`config.mk`:
```
export PLATFORM = ihp-sg13g2
export DESIGN_NAME = uart_loopback_monitor
export DESIGN_NICKNAME = d
export VERILOG_FILES = /design/src/rtl/uart_loopback_monitor.sv
export SDC_FILE = /design/constraint.sdc
export NUM_CORES = 1
export LEC_CHECK = 0
export BUFFER_PORTS_ARGS = -buffer_cell sg13g2_buf_2
export CAP_MARGIN = 5
export CORE_ASPECT_RATIO = 1.75
export CORE_MARGIN = 22
export CORE_UTILIZATION = 40
export DETAILED_ROUTE_END_ITERATION = 10
export PLACE_DENSITY = 0.65
export SETUP_SLACK_MARGIN = 0.4
export SYNTH_ARGS = -nofsm -noshare
export SYNTH_HDL_FRONTEND = slang
export SYNTH_SLANG_ARGS = --single-unit
```
`constraint.sdc`:
```
create_clock -name CLOCK_100 -period 2.7 [get_ports CLOCK_100]
set_input_delay 0.54 -clock CLOCK_100 [delete_from_list [all_inputs] [get_ports CLOCK_100]]
set_output_delay 0.54 -clock CLOCK_100 [all_outputs]
set_load 0.01 [all_outputs]
```
`src/rtl/uart_loopback_monitor.sv`:
```
// uart_loopback_monitor: debounced send button issues a UART byte and checks its loopback echo.
module uart_loopback_monitor #(
    parameter int DATA_BITS       = 8,
    parameter int DEPTH           = 4,
    parameter int DEBOUNCE_CYCLES = 1_000_000,
    parameter int TIMEOUT_CYCLES  = 100_000
) (
    input  logic                       CLOCK_100,
    input  logic                       reset,
    input  logic [DATA_BITS-1:0]       rx_data,
    input  logic                       rx_valid,
    input  logic                       send_req,
    input  logic [DATA_BITS-1:0]       send_data,
    input  logic                       tx_busy,
    output logic [DATA_BITS-1:0]       tx_data,
    output logic                       tx_send,
    output logic [DEPTH*DATA_BITS-1:0] history,
    output logic [15:0]                rx_count,
    output logic [15:0]                match_count,
    output logic [15:0]                err_count,
    output logic                       mismatch,
    output logic                       timeout,
    output logic                       state_busy
);
    localparam int HW = DEPTH * DATA_BITS;
    localparam int DW = DEBOUNCE_CYCLES > 1 ? $clog2(DEBOUNCE_CYCLES) : 1;
    localparam int TW = $clog2(TIMEOUT_CYCLES + 1);

    typedef enum logic [1:0] {IDLE, ISSUE, WAIT_ECHO} state_t;

    state_t         state;
    logic           sync1, sync2, deb, pending;
    logic [DW-1:0]  deb_cnt;
    logic [TW-1:0]  timer;
    logic           deb_done;

    function automatic logic [15:0] sat_inc(input logic [15:0] v);
        return v == 16'hFFFF ? v : v + 16'd1;
    endfunction

    assign deb_done   = sync2 != deb && deb_cnt == DW'(DEBOUNCE_CYCLES - 1);
    assign state_busy = state != IDLE;

    always_ff @(posedge CLOCK_100) begin
        if (reset) begin
            state       <= IDLE;
            sync1       <= 1'b0;
            sync2       <= 1'b0;
            deb         <= 1'b0;
            deb_cnt     <= '0;
            pending     <= 1'b0;
            timer       <= '0;
            tx_data     <= '0;
            tx_send     <= 1'b0;
            history     <= '0;
            rx_count    <= '0;
            match_count <= '0;
            err_count   <= '0;
            mismatch    <= 1'b0;
            timeout     <= 1'b0;
        end else begin
            sync1   <= send_req;
            sync2   <= sync1;
            deb_cnt <= sync2 == deb || deb_done ? '0 : deb_cnt + 1'b1;
            if (deb_done) deb <= sync2;
            // Only one request is remembered; rises while pending are dropped.
            if (deb_done && sync2) pending <= 1'b1;
            tx_send <= 1'b0;
            if (rx_valid) begin
                history  <= (history << DATA_BITS) | HW'(rx_data);
                rx_count <= sat_inc(rx_count);
            end
            case (state)
                IDLE: if (pending && !tx_busy) state <= ISSUE;
                ISSUE: begin
                    tx_data <= send_data;
                    tx_send <= 1'b1;
                    pending <= 1'b0;
                    timer   <= TW'(TIMEOUT_CYCLES);
                    state   <= WAIT_ECHO;
                end
                WAIT_ECHO: begin
                    // A byte arriving on the expiry cycle wins over the timeout.
                    if (rx_valid) begin
                        if (rx_data == tx_data) match_count <= sat_inc(match_count);
                        else begin
                            mismatch  <= 1'b1;
                            err_count <= sat_inc(err_count);
                        end
                        state <= IDLE;
                    end else begin
                        timer <= timer - 1'b1;
                        if (timer == TW'(1)) begin
                            timeout   <= 1'b1;
                            err_count <= sat_inc(err_count);
                            state     <= IDLE;
                        end
                    end
                end
                default: state <= IDLE;
            endcase
        end
    end
endmodule

```
==> results.json, run 1 <==
{
  "worstPathRequired_ps": 2950,
  "root_buffer": "buf_8",
  "ys_seq_area_frac": 0.5216,
  "area_growth_pct": 26.73,
  "post-synth-top-area-fraction": 0.5216,
  "hold_violations": 0,
  "crit_path_cell_trace": "buf_2 > xor2_1 > nor4_2 > nand3_1 > buf_1 > nor4_2 > mux2_1",
  "cellPowerDensity_mw_per_mm2": 333.0,
  "drv_cap": 0,
  "drive_gt1_frac": 0.1706,
  "ys_types": 36,
  "fin_skew_ps": 6.176,
  "clock_path_buffers": 3,
  "violations": "max-fanout violations",
  "die_h_um": 278.6,
  "startpoint_type": "input pin",
  "fin_tns_setup_ps": 0,
  "ys_ff_latch": 134,
  "grt_max_degree": 17,
  "cpMaxStageDelayCell": "nor4_2",
  "vias": 5762,
  "ys_top_cells_by_area": "dfrbpq_1, nand2_1, a21oi_1, nor2_1, xor2_1",
  "ys_warn_count": 1,
  "first_iter_violations": 294,
  "cts_setup_buffers": 0,
  "drt_wl_total_mm": 24.94,
  "period_minus_slack_ps": 1769,
  "grt_antenna_before_repair": 0,
  "stdcell_count": 1049,
  "detail-route-antenna-nets": 0,
  "cts_tree": "done",
  "grt_pass1_vias": 5767,
  "setup_violations": 0,
  "layout_common_cells": "dfrbpq_1, tiehi, buf_2, nand2_1, a21oi_1",
  "row_count": 61,
  "n_tap_cell": 0,
  "min_path_type": "reg2reg",
  "routedWlPerCell_um": 23.78,
  "yosys_most_used_dff": "dfrbpq_1",
  "diodes": 0,
  "ioPinCount": 113,
  "final_util": 0.5165,
  "die-area_mm2": 0.04962,
  "cpMostUsedCell": "nor4_2",
  "endpoint_kind": "flop",
  "status": "finished with violations",
  "htree_levels": 5,
  "ir_worst_vdd_mv": 9.625,
  "drc": 0,
  "rsz0062_at_grt": "false",
  "holdBufCountCts": 0,
  "syn_avg_cell_area_um2": 16.69,
  "synth_cells": 754,
  "start_util": 0.4075,
  "fill_cells": 1812,
  "syn-cell-area_mm2": 0.01258,
  "grt_pass1_wl_mm": 38.87,
  "cts.sinks": 134,
  "io_buffers": 112,
  "critPathMaxFanout": 7,
  "finalCritPeriodShare": 0.6553,
  "grt.total_usage": 0.06967,
  "synth_top_area_cell": "dfrbpq_1",
  "tightest_slew_ps": 500.1,
  "maxSlewHeadroom": 0.8006,
  "placed_cell_area_mm2": 0.01441,
  "cts_buffers": 49,
  "die_w_um": 178.1,
  "final.setup.worst_slack_ps": 930.6,
  "max_stage_delay_ps": 380,
  "core_mm2": 0.03088,
  "hpwl_mm": 19.49,
  "finish.instance_area_mm2": 0.01595,
  "post_cts_resized": 0,
  "post-place-ws_ps": 574.9,
  "grt_overflow_total": 0,
  "drt_pass1_iterations": 4,
  "cts.clk_slew.worst_paths_ps": 20,
  "drv_slew": 0,
  "viasPerCell": 5.493,
  "clk_latency_ps": 370,
  "final_nets": 1066,
  "dp.cells": 994,
  "drv_fanout": 1,
  "fmax_ghz": 0.5652,
  "critPathKind": "in2reg",
  "place.gp.congestion": 0.5124,
  "p_leak_uw": 1.004,
  "cp.arrival_ps": 2020
}
[per-stage QoR]
stage                     total power [uW]  hold WS [ps]
after floorplan                       2808         246.4
after global placement                2853         248.0
after detailed placement              2853         252.6
after CTS                             5348         259.6
after global routing                  5456         266.1
final                                 5310         258.5
[Yosys cell counts (16+ instances only)]
| library cell | n |
|---|---|
| a21oi_1 | 83 |
| and2_1 | 16 |
| buf_1 | 34 |
| dfrbpq_1 | 134 |
| inv_1 | 28 |
| mux2_1 | 18 |
| nand2_1 | 107 |
| nand3_1 | 31 |
| nand4_1 | 34 |
| nor2_1 | 75 |
| nor2b_1 | 24 |
| nor3_1 | 23 |
| xnor2_1 | 19 |
| xor2_1 | 26 |
[worst paths after layout]
path | startpoint | end | slack [ps] | cells past startpoint
max | rx_data[7] | match_count[5]$_SDFFE_PP0P_ | 930 | 7
min | sync1$_SDFF_PP0_ | sync2$_SDFF_PP0_ | 260 | 1
max reg2reg | tx_data[7]$_SDFFE_PP0P_ | match_count[5]$_SDFFE_PP0P_ | 950 | 6
min reg2reg | sync1$_SDFF_PP0_ | sync2$_SDFF_PP0_ | 260 | 1
[routing by layer]
metal / track usage / routed length, um
Metal2: 0.1978 / 14680
Metal5: 0 / 26
Metal4: 0 / 769
Metal3: 0.09292 / 9467
[cell type report]
class | instances | area, um^2 | share of cell area
Tie cell | 134 | 972.5 | 0.06098
Clock inverter | 6 | 32.66 | 0.002048
Sequential cell | 134 | 6565 | 0.4116
Multi-Input combinational cell | 540 | 5372 | 0.3369
Clock buffer | 49 | 1504 | 0.09431
Inverter | 28 | 152.4 | 0.009556
Timing Repair Buffer | 158 | 1350 | 0.08464
[cell families after synthesis]
family | share of synthesized area
multiplexers | 0.02754
AND/OR/NAND/NOR | 0.2628
flip-flops | 0.5216
AO/OA/AOI/OAI | 0.08463
buffers and inverters | 0.05089
XOR/XNOR | 0.05190
other | 0.0005767
[state kept, by name (all words and copies together), names as in the netlist, 2 cells and up]
register / count
timer: 17
match_count: 16
state: 2
tx_data: 8
err_count: 16
deb_cnt: 20
history: 32
rx_count: 16
[critical path: cells and delay by family]
family,cells,cell delay [ps]
simple gates,3,920
buf+inv,2,250
mux,1,190
xor+xnor,1,100
[power by group]
group          internal [uW]  switching, uW
combinational           33.8           78.4
sequential              2710           10.1
clock                   1760            717
total                   4500            805
No activity file was read; power rests on OpenSTA's default activity.
==> run 2, diff against run 1 <==
Settings changed: ABC_AREA set to 1, PLACE_DENSITY 0.65 to 0.69.
Clock period 2.7 ns to 1.4 ns, I/O delays scaled along.
==> results.json, run 2 <==
{
  "finish.instance_area_mm2": 0.01858,
  "area_growth_pct": 65.06,
  "critPathKind": "reg2reg",
  "cts.clk_slew.worst_paths_ps": 20,
  "grt.total_usage": 0.07677,
  "ir_worst_vdd_mv": 14.74,
  "vias": 6309,
  "critPathMaxFanout": 3,
  "cp.arrival_ps": 1840,
  "io_buffers": 112,
  "reg2reg_depth": 11,
  "status": "finished with violations",
  "post-synth-top-area-fraction": 0.5833,
  "root_buffer": "buf_8",
  "grt_pass1_wl_mm": 39.79,
  "viasPerCell": 5.088,
  "n_tap_cell": 0,
  "row_count": 58,
  "timing.rr.start": "tx_data[6]$_SDFFE_PP0P_",
  "drv_fanout": 1,
  "detail-route-antenna-nets": 0,
  "core_mm2": 0.02778,
  "rrSetupSlack_ps": -190,
  "ys_seq_area_frac": 0.5833,
  "cts_tree": "done",
  "finalCritPeriodShare": 1.136,
  "syn-cell-area_mm2": 0.01125,
  "period_minus_slack_ps": 1591,
  "ys_types": 27,
  "synth_common_cells": "dfrbpq_1, inv_1, nor2_1",
  "p_leak_uw": 0.7390,
  "timing.critical_path.max_delay_family": "simple AND/OR/NAND/NOR gates",
  "synth_cells": 703,
  "cpMaxStageDelayCell": "dfrbpq_2",
  "first_iter_violations": 345,
  "crit_buf_inv": 2,
  "cts.sinks": 134,
  "diodes": 0,
  "routedWlPerCell_um": 22.41,
  "ys_ff_latch": 134,
  "grt_overflow_total": 0,
  "ys_top_cells_by_area": "dfrbpq_1, a21oi_1, nor2_1, inv_1, nand2_1",
  "synth_most_common_cell": "dfrbpq_1",
  "place.gp.congestion": 0.5279,
  "hold_violations": 0,
  "min_to": "state[0]$_SDFFE_PP0P_",
  "cts_buffers": 49,
  "ys_warn_count": 1,
  "min_path_type": "in2reg",
  "grt_pass1_vias": 5997,
  "largest_registers": "history x32, deb_cnt x20, timer x17",
  "drt_pass1_iterations": 4,
  "final.setup.worst_slack_ps": -190.8,
  "cellPowerDensity_mw_per_mm2": 564.6,
  "critPathLaunch": "tx_data[6]$_SDFFE_PP0P_",
  "clock_path_buffers": 3,
  "drc": 0,
  "min-delay-start": "tx_busy",
  "worstPathRequired_ps": 1650,
  "violations": "max-fanout violations, negative setup slack",
  "crit_path_cell_trace": "xor2_1 > nor4_2 > buf_2 > nand4_1 > buf_2 > nor2_2 > nor2b_2 > nand3_1 > nor2_2 > xnor2_1 > nor2_1",
  "holdBufCountCts": 0,
  "start_util": 0.4051,
  "fmax_ghz": 0.6286,
  "rsz0062_at_grt": "true",
  "grt_max_degree": 17,
  "yosys_most_used_dff": "dfrbpq_1",
  "htree_levels": 5,
  "timing.rr.end": "match_count[13]$_SDFFE_PP0P_",
  "placed_cell_area_mm2": 0.01439,
  "hpwl_mm": 18.31,
  "dp.cells": 1046,
  "drv_cap": 0,
  "tightest_slew_ps": 260.8,
  "ioPinCount": 113,
  "largest_register_ffs": 32,
  "layout_commonest_cell": "buf_1",
  "die_h_um": 265.9,
  "syn_avg_cell_area_um2": 16.01,
  "drt_wl_total_mm": 27.79,
  "endpoint_kind": "flop",
  "hold_depth": 2,
  "final_nets": 1253,
  "grt_antenna_before_repair": 0,
  "die_w_um": 170.8,
  "fin_skew_ps": 19.22,
  "maxSlewHeadroom": 0.8960,
  "drive_gt1_frac": 0.3887,
  "die-area_mm2": 0.04542,
  "clk_latency_ps": 370,
  "startpoint_type": "flop",
  "largest-register": "history",
  "drv_slew": 0,
  "max_stage_delay_ps": 190,
  "setup_violations": 43,
  "stdcell_count": 1240,
  "synth_top_area_cell": "dfrbpq_1",
  "layout_common_cells": "buf_1, tiehi, buf_2, buf_8, inv_1"
}
==> run 2: cell types whose count changed in the layout (fill, tap and decap cells not counted), sizes merged, moves of 13 or more <==
| cell | change |
|---|---|
| o21ai | +36 |
| nand2 | -41 |
| nor3 | +27 |
| xor2 | -18 |
| xnor2 | -13 |
| nand4 | -23 |
| inv | +73 |
| mux2 | -19 |
| buf | +217 |
==> run 2: timing repair <==
item,in CTS,in global routing
resized for setup,140,136
pin swaps,69,63
endpoints found under the hold margin,0,0
setup endpoints to repair,121,164
setup buffers,83,52
==> run 2: cells by family after synthesis <==
logic type / synth area share
other: 0.0006449
buffers and inverters: 0.06674
xor gates and xnor gates: 0.01806
AOI/OAI and AO/OA: 0.1098
DFF: 0.5833
and+or+nand+nor: 0.2215
==> run 2: report_power, final <==
group | internal (uW) | total [uW] | switching [uW]
clock network | 3430 | 4860 | 1430
logic | 125 | 327 | 202
registers | 5280 | 5300 | 27.6
total | 8830 | 10500 | 1660
==> run 2: layout make-up <==
type / instances / area [um^2]
clock buffers: 53 / 1533
flip-flops and latches: 134 / 6693
inverters: 101 / 626.0
fillers: 1300 / 9204
tie cells: 134 / 972.5
repair buffers: 371 / 4021
clock inverters: 6 / 32.66
multi-input cells: 441 / 4699
==> run 2: metrics by stage <==
step	utilization	hold slack, ps	setup TNS, ps	setup slack, ps	power [uW]
global route	0.6687	32.59	-8242	-265.6	10770
global placement	0.5180	251.3	-8138	-343.5	5604
finish	0.6687	68.67	-3386	-190.8	10490
floorplan	-	245.8	-461.3	-149.4	5476
detailed placement	0.5180	251.6	-9669	-392.3	5609
CTS	0.6247	47.93	-1827	-133.4	10500
==> run 2: worst max path at each step <==
stage | end | slack [ps] | cells after the start
2_1_floorplan | deb_cnt[18]$_SDFF_PP0_ | -150 | 11
3_3_place_gp | match_count[4]$_SDFFE_PP0P_ | -340 | 13
3_5_place_dp | match_count[13]$_SDFFE_PP0P_ | -390 | 12
4_1_cts | deb_cnt[18]$_SDFF_PP0_ | -130 | 11
5_1_grt | match_count[13]$_SDFFE_PP0P_ | -270 | 11
6_report | match_count[13]$_SDFFE_PP0P_ | -190 | 11
==> run 2: per-layer routing <==
layer,GRT usage,up-vias,wire length (um)
Metal4,0,0,856
Metal1,-,3355,-
Metal5,0,-,0
Metal3,0.09893,145,9815
Metal2,0.2227,2809,17120
==> run 2: worst reg2reg max path: cells and delay by family, from the launching register on <==
kind                      cells  stage delay (ps)
and+or+nand+nor               7              830
xor gates and xnor gates      2              230
buffers and inverters         2              230
DFF                           1              190
